[src/rtl/capture_ctrl.sv]
// Sequences one ADC capture: arm, wait for a trigger edge or auto-trigger, wait a sample offset,
// then hold adc_capture_go_o until the FIFO path reports stop.
module capture_ctrl #(
  parameter int unsigned OFFSET_W     = 32,
  parameter int unsigned TIMEOUT_W    = 32,
  parameter int unsigned BLANK_CYCLES = 2
) (
  input  logic                 adc_sampleclk,
  input  logic                 reset_n,
  input  logic                 arm_i,
  input  logic                 abort_i,
  input  logic                 trigger_i,
  input  logic                 trig_level_i,
  input  logic [OFFSET_W-1:0]  offset_i,
  input  logic [TIMEOUT_W-1:0] timeout_i,
  input  logic                 adc_capture_stop_i,
  output logic                 adc_capture_go_o,
  output logic                 adc_trig_status_o,
  output logic                 armed_o,
  output logic                 busy_o,
  output logic                 done_o,
  output logic                 timed_out_o
);

  localparam int unsigned BlankW = (BLANK_CYCLES < 1) ? 1 : $clog2(BLANK_CYCLES + 1);
  localparam logic [BlankW-1:0] BlankMax = BlankW'(BLANK_CYCLES);

  typedef enum logic [2:0] {StIdle, StArmed, StDelay, StCapture, StDone} state_e;

  state_e               state_q;
  logic                 trig_d_q;
  logic [TIMEOUT_W-1:0] tmo_cnt_q;
  logic [OFFSET_W-1:0]  dly_cnt_q;
  logic [OFFSET_W-1:0]  offset_q;
  logic [BlankW-1:0]    blank_cnt_q;
  logic                 go_q;
  logic                 trig_status_q;
  logic                 timed_out_q;

  logic trig_act;
  logic trig_edge;
  logic tmo_hit;
  logic dly_hit;
  logic blank_done;

  assign trig_act   = trig_level_i ? trigger_i : ~trigger_i;
  assign trig_edge  = trig_act & ~trig_d_q;
  assign tmo_hit    = (timeout_i != '0) && (tmo_cnt_q == timeout_i - TIMEOUT_W'(1));
  assign dly_hit    = (dly_cnt_q == offset_q - OFFSET_W'(1));
  assign blank_done = (blank_cnt_q == BlankMax);

  always_ff @(posedge adc_sampleclk or negedge reset_n) begin
    if (!reset_n) begin
      state_q       <= StIdle;
      trig_d_q      <= 1'b0;
      tmo_cnt_q     <= '0;
      dly_cnt_q     <= '0;
      offset_q      <= '0;
      blank_cnt_q   <= '0;
      go_q          <= 1'b0;
      trig_status_q <= 1'b0;
      timed_out_q   <= 1'b0;
    end else begin
      trig_d_q <= trig_act;
      if (abort_i) begin
        state_q       <= StIdle;
        go_q          <= 1'b0;
        trig_status_q <= 1'b0;
        tmo_cnt_q     <= '0;
        dly_cnt_q     <= '0;
        blank_cnt_q   <= '0;
      end else begin
        case (state_q)
          StIdle, StDone: begin
            if (arm_i) begin
              state_q       <= StArmed;
              // Pretend the level was already active so a pre-existing level cannot fire.
              trig_d_q      <= 1'b1;
              timed_out_q   <= 1'b0;
              trig_status_q <= 1'b0;
              tmo_cnt_q     <= '0;
            end
          end
          StArmed: begin
            if (trig_edge || tmo_hit) begin
              trig_status_q <= 1'b1;
              timed_out_q   <= ~trig_edge;
              offset_q      <= offset_i;
              dly_cnt_q     <= '0;
              blank_cnt_q   <= '0;
              if (offset_i != '0) begin
                state_q <= StDelay;
              end else begin
                state_q <= StCapture;
                go_q    <= 1'b1;
              end
            end else if (tmo_cnt_q != '1) begin
              tmo_cnt_q <= tmo_cnt_q + TIMEOUT_W'(1);
            end
          end
          StDelay: begin
            if (dly_hit) begin
              state_q     <= StCapture;
              go_q        <= 1'b1;
              blank_cnt_q <= '0;
            end else if (dly_cnt_q != '1) begin
              dly_cnt_q <= dly_cnt_q + OFFSET_W'(1);
            end
          end
          StCapture: begin
            // The FIFO stop flag lags go by a cycle, so ignore it while blanking.
            if (!blank_done) begin
              blank_cnt_q <= blank_cnt_q + BlankW'(1);
            end else if (adc_capture_stop_i) begin
              state_q <= StDone;
              go_q    <= 1'b0;
            end
          end
          default: state_q <= StIdle;
        endcase
      end
    end
  end

  assign adc_capture_go_o  = go_q;
  assign adc_trig_status_o = trig_status_q;
  assign armed_o           = (state_q == StArmed);
  assign busy_o            = (state_q == StArmed) || (state_q == StDelay) ||
                             (state_q == StCapture);
  assign done_o            = (state_q == StDone);
  assign timed_out_o       = timed_out_q;

endmodule

[config.mk]
export PLATFORM = asap7
export DESIGN_NAME = capture_ctrl
export DESIGN_NICKNAME = d
export VERILOG_FILES = /design/src/rtl/capture_ctrl.sv
export SDC_FILE = /design/constraint.sdc
export NUM_CORES = 1
export LEC_CHECK = 0
export BUFFER_PORTS_ARGS = -buffer_cell BUFx3_ASAP7_75t_R
export CORE_MARGIN = 1
export CORE_UTILIZATION = 56
export CORNER = BC
export CTS_BUF_LIST = BUFx8_ASAP7_75t_R
export DETAILED_ROUTE_END_ITERATION = 6
export PLACE_DENSITY = 0.8
export SYNTH_ARGS = -nofsm -noshare
export SYNTH_HDL_FRONTEND = slang
export SYNTH_SLANG_ARGS = --single-unit
[constraint.sdc]
# times in ps, capacitances in fF
create_clock -name adc_sampleclk -period 460 [get_ports adc_sampleclk]
set_input_delay 138 -clock adc_sampleclk [delete_from_list [all_inputs] [get_ports adc_sampleclk]]
set_output_delay 138 -clock adc_sampleclk [all_outputs]
set_load 1 [all_outputs]
==> out/qor.csv, run 1 <==
metric,value,unit
status,completed,
Remaining DRCs,0,
Routed Antenna Nets,0,
global-route wire length before repair,4270,um
die width,17.0,um
number of global-route vias before repair,8920,
Hold WC Path Type,flop to flop,
Die H,17.0,um
"Async S/R FF share, synth",100,%
Synth Instances,956,
pin count of the biggest net entering global routing,77,
Routability Congestion,0.566,
root buf cell,BUFx8,
"setup slack, reg-to-reg",43,ps
Worst Skew,4.55,ps
Power Total,1.31,mW
DR vias/cell,7.95,
"Core Util, Final",64.3,%
# port buffers,76,
Initial DRT Pass Iterations,6,
Reg-to-Reg Start,tmo_cnt_q[1]$_DFFE_PN0P_,
CP endpoint kind,flop,
fin crit period,444,ps
hpwl dp,1990,um
top post-synthesis cells by count,"DFFASRHQNx1 (105), INVx1 (100), OR3x1 (70)",
Yosys top cell area share,31.4,%
total number of vias,9963,
ant diodes,0,
"Hold Violations, Final",0,
DR iter-0 viols,314,
M4 wire len,268,um
Syn-to-layout area delta,12.9,%
fmax,2250,MHz
# clock sinks,105,
share of cells above drive strength 1,32.2,%
Final Slew Violations,0,
Required @ worst endpoint,488,ps
Lkg Pwr,82.0,nW
CTS tree,done,
clk buf depth,2,
Final Cycle Share,96.6,%
Worst Hold Launch,blank_cnt_q[1]$_DFFE_PN0P_,
Yosys top cell by area,DFFASRHQNx1,
wire per inst,2.11,um
power per cell area,9150,nW/um^2
reg-to-reg endpoint,tmo_cnt_q[25]$_DFFE_PN0P_,
total congestion overflow,0,
syn avg cell area,0.132,sq um
standard-cell row count,55,
final setup vio count,0,
post-CTS setup buffers,0,
Synth Cell Area,127,sq um
Routed WL,2650,um
starting density of the core,57.0,%
Die Area,290,sq um
Hold WS,38.8,ps
most frequent cell after synthesis,DFFASRHQNx1,
VDD IR max,4430,uV
crit path kind,primary input to flop,
WHS Path Cells,1,
register area share after synthesis,31.4,%
cts hold-fix bufs,0,
clock latency at the later pin of the worst-skew pair,44,ps
Yosys warning count,1,
max_cap viols,0,
Max-slew headroom,31.9,%
crit-path max FO,23,
Routed M2 length,937,um
gr usage total,11.1,%
total CTS buffers,9,
worst slew pin tran,218,ps
hold endpoint,blank_cnt_q[1]$_DFFE_PN0P_,
H-tree depth,3,
crit path DAT,472,ps
RSZ-0062 raised after global routing,no,
Area contributors post-synth,"DFFASRHQNx1 (31%), XNOR2x2 (7.6%), OR3x1 (4.8%)",
final net count,1209,
Yosys cell types,45,
Worst R2R Path Depth,8,
core box area,222,sq um
Ports,77,
Worst-path clk slew,15,ps
ys flop type,DFFASRHQNx1,
Startpoint Class,primary input,
Resized Gates After CTS,0,
synthesized flop and latch total,105,
M3 WL,1400,um
-- per-layer routing --
layer | global-route usage (%) | vias to the layer above | share of wire, %
M1 | - | 3748 | -
M2 | 25.8 | 5493 | 35
M3 | 24.2 | 674 | 53
M4 | 2.38 | 48 | 10
M5 | 1.66 | 0 | 1.4
M6 | 0 | 0 | 0
M7 | 0 | - | 0
-- logic make-up after synthesis --
kind of cell / after synthesis / share of synthesized area, %
xor gates and xnor gates: 82 / 10.4
DFF: 105 / 31.4
AOI/OAI and AO/OA: 210 / 20.0
and+or+nand+nor: 403 / 30.9
other: 1 / 0.0346
buffers and inverters: 155 / 7.25
-- through the flow --
step | area [sq um] | setup slack, ps | TNS, ps | std cells
after floorplan | 131 | 4.23 | 0 | 1060
after global placement | 141 | -20.5 | -1110 | 1237
after detailed placement | 141 | -21.5 | -1181 | 1237
after CTS | 143 | 21.8 | 0 | 1253
after global routing | 143 | 11.0 | 0 | 1253
final | 143 | 15.8 | 0 | 1253
-- registers in the layout (all words and copies together) (netlist names) --
signal / count
timed_out_o: 1
offset_q: 32
adc_trig_status_o: 1
blank_cnt_q: 2
trig_d_q: 1
tmo_cnt_q: 32
state_q: 3
adc_capture_go_o: 1
dly_cnt_q: 32
-- report_power, final --
group          leakage (nW)  switching [mW]  internal, mW
clock network          1.90           0.120         0.113
logic                  68.8           0.287         0.349
registers              11.3          0.0996         0.337
-- how the worst max path moves through the flow --
stage | cells after the start | from | slack (ps) | to
finish | 10 | timeout_i[4] | 16 | tmo_cnt_q[25]$_DFFE_PN0P_
global route | 11 | timeout_i[4] | 11 | tmo_cnt_q[3]$_DFFE_PN0P_
CTS | 10 | timeout_i[4] | 22 | tmo_cnt_q[10]$_DFFE_PN0P_
detailed placement | 11 | timeout_i[4] | -22 | tmo_cnt_q[25]$_DFFE_PN0P_
global placement | 11 | timeout_i[4] | -21 | tmo_cnt_q[3]$_DFFE_PN0P_
floorplan | 14 | timeout_i[10] | 4 | offset_q[22]$_DFFE_PN0P_
-- cells in the final DEF, fill, tap and decap left out, types with 3 or more instances in the layout --
cell / Yosys / layout
OA211x2: 3 / 3
BUFx3: 17 / 116
TIEHIx1: 1 / 105
OA22x2: 8 / 8
INVx1: 100 / 100
AOI211x1: 3 / 3
NOR2x1: 37 / 37
AOI21x1: 14 / 14
AND5x1: 18 / 18
NAND2x1: 57 / 57
AND2x2: 30 / 30
AO21x1: 25 / 24
AND2x4: 3 / 3
OAI21x1: 17 / 17
OAI22x1: 9 / 9
BUFx8: 0 / 11
OA21x2: 56 / 56
AND4x1: 33 / 33
XNOR2x2: 60 / 60
OR4x1: 37 / 37
XOR2x2: 21 / 21
NOR3x1: 8 / 8
OA31x2: 4 / 4
AO221x1: 31 / 31
AND3x1: 43 / 43
BUFx6f: 5 / 6
AO32x1: 32 / 32
DFFASRHQNx1: 105 / 105
OR3x1: 70 / 70
NAND3x1: 4 / 4
OR5x1: 24 / 24
OR2x2: 32 / 32
-- area by class of cell --
cell class	instances	area [sq um]
well taps	110	3.21
inverters	100	4.37
repair buffers	122	11.0
clock buffers	11	1.92
tie cells	105	4.59
flip-flops and latches	105	39.8
clock inverters	5	0.350
multi-input cells	695	77.6
fillers	1203	79.3
-- critical path, cell delays in order --
cell,delay (ps)
BUFx3,11
OR5x1,53
OR5x1,49
OR4x1,29
AO221x1,20
OR5x1,32
OR4x1,32
AO21x2,31
NAND3x2,40
AO221x1,31
No activity file was read; power rests on OpenSTA's default activity.
==> inputs of run 2 (changes only) <==
--- a/config.mk
+++ b/config.mk
@@ -12,6 +12,8 @@
 export CTS_BUF_LIST = BUFx8_ASAP7_75t_R
 export DETAILED_ROUTE_END_ITERATION = 6
 export PLACE_DENSITY = 0.8
+export RECOVER_POWER = 100
+export SLEW_MARGIN = 20
 export SYNTH_ARGS = -nofsm -noshare
 export SYNTH_HDL_FRONTEND = slang
 export SYNTH_SLANG_ARGS = --single-unit
==> run 2 against run 1 <==
  * First-iteration DRC count is 1.9% lower
  * Clock power hardly changed
  * Via count decreased by 0.46%
  * Worst hold slack barely moved
  * Register-to-register slack hardly changed
  * Sequential share of layout area increased by 0.091 points
  * Flip-flop and latch count stayed put
  * Worst setup slack worse by 0.80 ps
  * Core utilization down 0.21 points
  * Critical path type unchanged
  * Largest power group unchanged
==> out/qor.csv, run 2 (same netlist as run 1, synthesis figures left out) <==
metric,value,unit,change
status,completed,,
Hold WC Path Type,flop to flop,,
final net count,1209,,unchanged
final setup vio count,0,,unchanged
Logic pwr share,48.4,%,-0.3 points
share of cells above drive strength 1,32.1,%,-0.087 points
total CTS buffers,9,,unchanged
ant diodes,0,,unchanged
gr usage total,11.1,%,unchanged
H-tree depth,3,,unchanged
Resized Gates After CTS,0,,unchanged
number of global-route vias before repair,8920,,unchanged
core box area,222,sq um,unchanged
Final Slew Violations,0,,unchanged
most frequent cells in the layout,"DFFASRHQNx1 (105), TIEHIx1 (105), BUFx3 (103)",,
Die Area,290,sq um,unchanged
Ports,77,,unchanged
Max-slew headroom,11.0,%,-21 points
standard-cell row count,55,,unchanged
Die H,17.0,um,unchanged
hpwl dp,1990,um,unchanged
root buf cell,BUFx8,,
VDD IR max,4420,uV,-0.18%
Reg area,39.8,sq um,unchanged
Routed WL,2650,um,about the same
post-CTS setup buffers,0,,unchanged
fin crit period,445,ps,+0.801 ps
wire per inst,2.11,um,about the same
Pint,794,uW,-0.69%
crit-path max FO,9,,-61%
die width,17.0,um,unchanged
power per cell area,9130,nW/um^2,-0.18%
global-route wire length before repair,4270,um,unchanged
# clock sinks,105,,unchanged
max_cap viols,0,,unchanged
crit path DAT,473,ps,about the same
crit path kind,primary input to flop,,
RSZ-0062 raised after global routing,no,,
Syn-to-layout area delta,12.5,%,
Worst-path clk slew,15,ps,about the same
Hold WS,38.8,ps,-0.00110 ps
CP endpoint kind,flop,,
filler cell count,1213,,+0.83%
Final Cycle Share,96.7,%,+0.17 points
DR vias/cell,7.91,,-0.46%
total congestion overflow,0,,unchanged
Startpoint Class,primary input,,
clock network power share,18.0,%,about the same
"Hold Violations, Final",0,,unchanged
pin count of the biggest net entering global routing,77,,unchanged
biggest regs,"dly_cnt_q (32), offset_q (32), tmo_cnt_q (32)",,
Routability Congestion,0.566,,unchanged
CTS tree,done,,
Lkg Pwr,81.0,nW,-1.2%
Remaining DRCs,0,,unchanged
"Core Util, Final",64.1,%,-0.21 points
worst slew pin tran,285,ps,+66.8 ps
final instance area,142,sq um,-0.33%
fmax,2250,MHz,-0.18%
starting density of the core,57.0,%,unchanged
# port buffers,76,,unchanged
clock latency at the later pin of the worst-skew pair,44,ps,about the same
Initial DRT Pass Iterations,6,,unchanged
total number of vias,9917,,-0.46%
DR iter-0 viols,308,,-1.9%
Sw Pwr,506,uW,-0.20%
switching share of power,39.0,%,+0.12 points
clk buf depth,2,,unchanged
cts hold-fix bufs,0,,unchanged
multi-input logic area,77.5,sq um,about the same
Required @ worst endpoint,488,ps,about the same
Routed Antenna Nets,0,,unchanged
Post-DP Area,141,sq um,unchanged
sequential fraction of design power,33.6,%,+0.2 points
Worst Skew,4.61,ps,+0.0648 ps
Power Total,1.30,mW,-0.50%
## run 2: worst paths after layout
path	from	cells after the start	to	slack [ps]
max in group asynchronous	reset_n	2	tmo_cnt_q[25]$_DFFE_PN0P_	226
min in group asynchronous	reset_n	1	state_q[1]$_DFFE_PN0P_	146
hold / removal	blank_cnt_q[1]$_DFFE_PN0P_	1	blank_cnt_q[1]$_DFFE_PN0P_	39
hold reg to reg	blank_cnt_q[1]$_DFFE_PN0P_	1	blank_cnt_q[1]$_DFFE_PN0P_	39
setup / recovery	timeout_i[4]	13	state_q[0]$_DFFE_PN0P_	15
setup reg to reg	tmo_cnt_q[1]$_DFFE_PN0P_	8	tmo_cnt_q[25]$_DFFE_PN0P_	43
## run 2: layout make-up
class | count | share of cell area (%)
clock buffer | 11 | 1.35
clock inverter | 5 | 0.246
inverter | 100 | 3.07
multi-input combinational | 695 | 54.4
sequential | 105 | 28.0
tap | 110 | 2.25
tie | 105 | 3.23
timing repair buffer | 122 | 7.46
## run 2: routing by layer
| metal | vias up | track usage (%) | wire, um |
|---|---|---|---|
| M1 | 3748 | - | - |
| M2 | 5475 | 25.8 | 938 |
| M3 | 648 | 24.2 | 1410 |
| M4 | 46 | 2.38 | 268 |
| M5 | 0 | 1.66 | 36 |
| M6 | 0 | 0 | 0 |
| M7 | - | 0 | 0 |
## run 2: power by group through the flow
| stage | clock [mW] | combinational [mW] | sequential, mW |
|---|---|---|---|
| floorplan | 0 | 0.568 | 0.420 |
| global placement | 0 | 0.625 | 0.442 |
| detailed placement | 0 | 0.632 | 0.442 |
| CTS | 0.235 | 0.634 | 0.436 |
| global route | 0.245 | 0.652 | 0.443 |
| finish | 0.234 | 0.629 | 0.437 |
## run 2: critical path, cell delays in order
cell     delay (ps)
BUFx2            12
OR5x1            52
BUFx2            28
OR4x1            28
XNOR2x2          19
OR5x1            25
OR5x1            31
OR4x1            29
BUFx2            21
NAND2x1          24
BUFx2            25
AND4x1           23
OR4x1            13
## run 2: metrics by stage
| step | worst slack, ps | setup TNS [ps] | cells |
|---|---|---|---|
| finish | 15.0 | 0 | 1253 |
| CTS | 21.8 | 0 | 1253 |
| global route | 8.99 | 0 | 1253 |
| global placement | -20.5 | -1110 | 1237 |
| floorplan | 4.23 | 0 | 1060 |
| detailed placement | -21.5 | -1181 | 1237 |
==> inputs of run 3 (changes only) <==
--- a/config.mk
+++ b/config.mk
@@ -7,11 +7,11 @@
 export LEC_CHECK = 0
 export BUFFER_PORTS_ARGS = -buffer_cell BUFx3_ASAP7_75t_R
 export CORE_MARGIN = 1
-export CORE_UTILIZATION = 56
+export CORE_UTILIZATION = 58
 export CORNER = BC
 export CTS_BUF_LIST = BUFx8_ASAP7_75t_R
 export DETAILED_ROUTE_END_ITERATION = 6
-export PLACE_DENSITY = 0.8
+export PLACE_DENSITY = 0.79
 export RECOVER_POWER = 100
 export SLEW_MARGIN = 20
 export SYNTH_ARGS = -nofsm -noshare
==> constraint.sdc (replaced) <==
# times in ps, capacitances in fF
create_clock -name adc_sampleclk -period 440 [get_ports adc_sampleclk]
set_input_delay 132 -clock adc_sampleclk [delete_from_list [all_inputs] [get_ports adc_sampleclk]]
set_output_delay 132 -clock adc_sampleclk [all_outputs]
set_load 1 [all_outputs]
==> run 3 against run 2 <==
  * Die area decreased by 3.0%
  * Via count increased by 2.1%
  * Clock skew increased by 0.19 ps
  * First-iteration DRC count increased by 20%
  * Largest power group unchanged
  * Highest routed layer unchanged
==> out/qor.csv, run 3 (same netlist as run 1, synthesis figures left out) <==
metric,value,unit,change
Power Total,1.37,mW,+5.7%
most frequent cells in the layout,"BUFx3 (127), DFFASRHQNx1 (105), TIEHIx1 (105)",,
VDD IR max,3370,uV,-24%
Ports,77,,unchanged
Hold WS,38.5,ps,-0.247 ps
total CTS buffers,9,,unchanged
wire per inst,2.12,um,+0.51%
RSZ-0062 raised after global routing,no,,
DR iter-0 viols,371,,+20%
gr usage total,11.6,%,+0.45 points
"setup slack, reg-to-reg",36,ps,-7 ps
Hold WC Path Type,flop to flop,,
Required @ worst endpoint,469,ps,-19 ps
Resized Gates After CTS,0,,unchanged
placed cells,1259,,+1.8%
ant diodes,0,,unchanged
global-route wire length before repair,4350,um,+1.9%
Lkg Pwr,83.2,nW,+2.8%
root buf cell,BUFx8,,
final net count,1233,,+2.0%
"Core Util, Final",67.4,%,+3.3 points
"most common cell after layout, fill and taps aside",BUFx3,,
worst slew pin tran,232,ps,-53.1 ps
Post-DP Area,143,sq um,+1.6%
clock latency at the later pin of the worst-skew pair,45,ps,about the same
CP endpoint kind,flop,,
DR vias/cell,7.95,,+0.39%
H-tree depth,3,,unchanged
starting density of the core,58.9,%,+1.9 points
Startpoint Class,primary input,,
total number of vias,10123,,+2.1%
CTS tree,done,,
final instance area,145,sq um,+1.8%
Worst-path clk slew,14,ps,about the same
Routed Antenna Nets,0,,unchanged
CP max stage cell,OR5x1,,
standard-cell row count,54,,-1.8%
CP dominant cell by count,OR5x1,,
Remaining DRCs,0,,unchanged
dpl ws,-30.9,ps,-9.38 ps
Routed WL,2710,um,+2.2%
status,completed,,
Die Area,281,sq um,-3.0%
Non-Filler Instances,1274,,+1.7%
final setup margin,7.53,ps,-7.43 ps
hpwl dp,2040,um,+2.9%
crit-path max FO,36,,+27
die width,16.8,um,-1.5%
Syn-to-layout area delta,14.5,%,
crit path DAT,462,ps,-12 ps
total negative slack,0,ps,unchanged
"Hold Violations, Final",0,,unchanged
Final Slew Violations,0,,unchanged
pin count of the biggest net entering global routing,66,,-14%
Die H,16.8,um,-1.5%
max_cap viols,0,,unchanged
fmax,2310,MHz,
total congestion overflow,0,,unchanged
fin crit period,432,ps,
Routability Congestion,0.573,,+1.2%
CP max stage delay,47,ps,-6 ps
Initial DRT Pass Iterations,4,,-2
cts hold-fix bufs,0,,unchanged
filler cell count,1211,,-0.16%
"Cell Chain, Critical Path",BUFx3 > OR5x1 > BUFx3 > OR4x1 > XNOR2x2 > OR5x1 > OR5x1 > OR4x1 > AO21x2 > BUFx6f > NAND2x1 > OA21x2,,
crit path kind,primary input to flop,,
share of cells above drive strength 1,33.6,%,+1.5 points
# port buffers,76,,unchanged
# clock sinks,105,,unchanged
biggest regs,"dly_cnt_q (32), offset_q (32), tmo_cnt_q (32)",,
number of global-route vias before repair,8953,,+0.37%
power per cell area,9480,nW/um^2,+3.8%
post-CTS setup buffers,0,,unchanged
final setup vio count,0,,unchanged
Worst Skew,4.81,ps,+0.194 ps
clk buf depth,2,,unchanged
Max-slew headroom,27.6,%,+17 points
Final Cycle Share,98.3,%,
core box area,215,sq um,-3.2%
run 3: cell count changes in the layout (fill, tap and decap cells not counted):
cell | previous run | this run
CKINVDCx6p67 | 0 | 1
INVx2 | 2 | 1
INVx3 | 2 | 0
CKINVDCx5p33 | 0 | 1
BUFx3 | 103 | 127
INVx5 | 0 | 2
BUFx8 | 11 | 9
BUFx2 | 16 | 15
NAND2x2 | 0 | 2
BUFx6f | 3 | 4
NAND2x1 | 58 | 56
run 3: critical path: cells and delay by family:
family	cells	cell delay, ps
xor gates and xnor gates	1	19
buffers and inverters	3	64
and+or+nand+nor	6	179
AOI/OAI and AO/OA	2	50
run 3: per-layer routing:
metal	vias up	track usage, %	wire [um]
M3	759	21.4	1250
M2	5518	30.5	1060
M4	52	3.27	347
M7	-	0	0
M1	3794	-	-
M6	0	0	0
M5	0	2.00	55
run 3: worst paths after layout:
path | start | end | cells after the start
min in group asynchronous | reset_n | dly_cnt_q[21]$_DFFE_PN0P_ | 1
max | timeout_i[4] | offset_q[17]$_DFFE_PN0P_ | 12
max in group asynchronous | reset_n | dly_cnt_q[4]$_DFFE_PN0P_ | 2
max reg2reg | offset_q[0]$_DFFE_PN0P_ | dly_cnt_q[30]$_DFFE_PN0P_ | 11
min | blank_cnt_q[1]$_DFFE_PN0P_ | blank_cnt_q[1]$_DFFE_PN0P_ | 1
min reg2reg | blank_cnt_q[1]$_DFFE_PN0P_ | blank_cnt_q[1]$_DFFE_PN0P_ | 1
run 3: area by class of cell:
| class | instances | area, sq um | area share (%) |
|---|---|---|---|
| well taps | 108 | 3.15 | 2.17 |
| multi-input cells | 695 | 77.6 | 53.6 |
| tie cells | 105 | 4.59 | 3.17 |
| flip-flops and latches | 105 | 39.8 | 27.5 |
| inverters | 100 | 4.37 | 3.02 |
| clock inverters | 6 | 1.02 | 0.704 |
| repair buffers | 146 | 12.8 | 8.82 |
| clock buffers | 9 | 1.57 | 1.09 |
run 3: power by group:
group,switching (mW),leakage [nW],internal [mW]
registers,0.104,11.3,0.352
clock network,0.136,1.84,0.104
logic,0.308,70.1,0.370
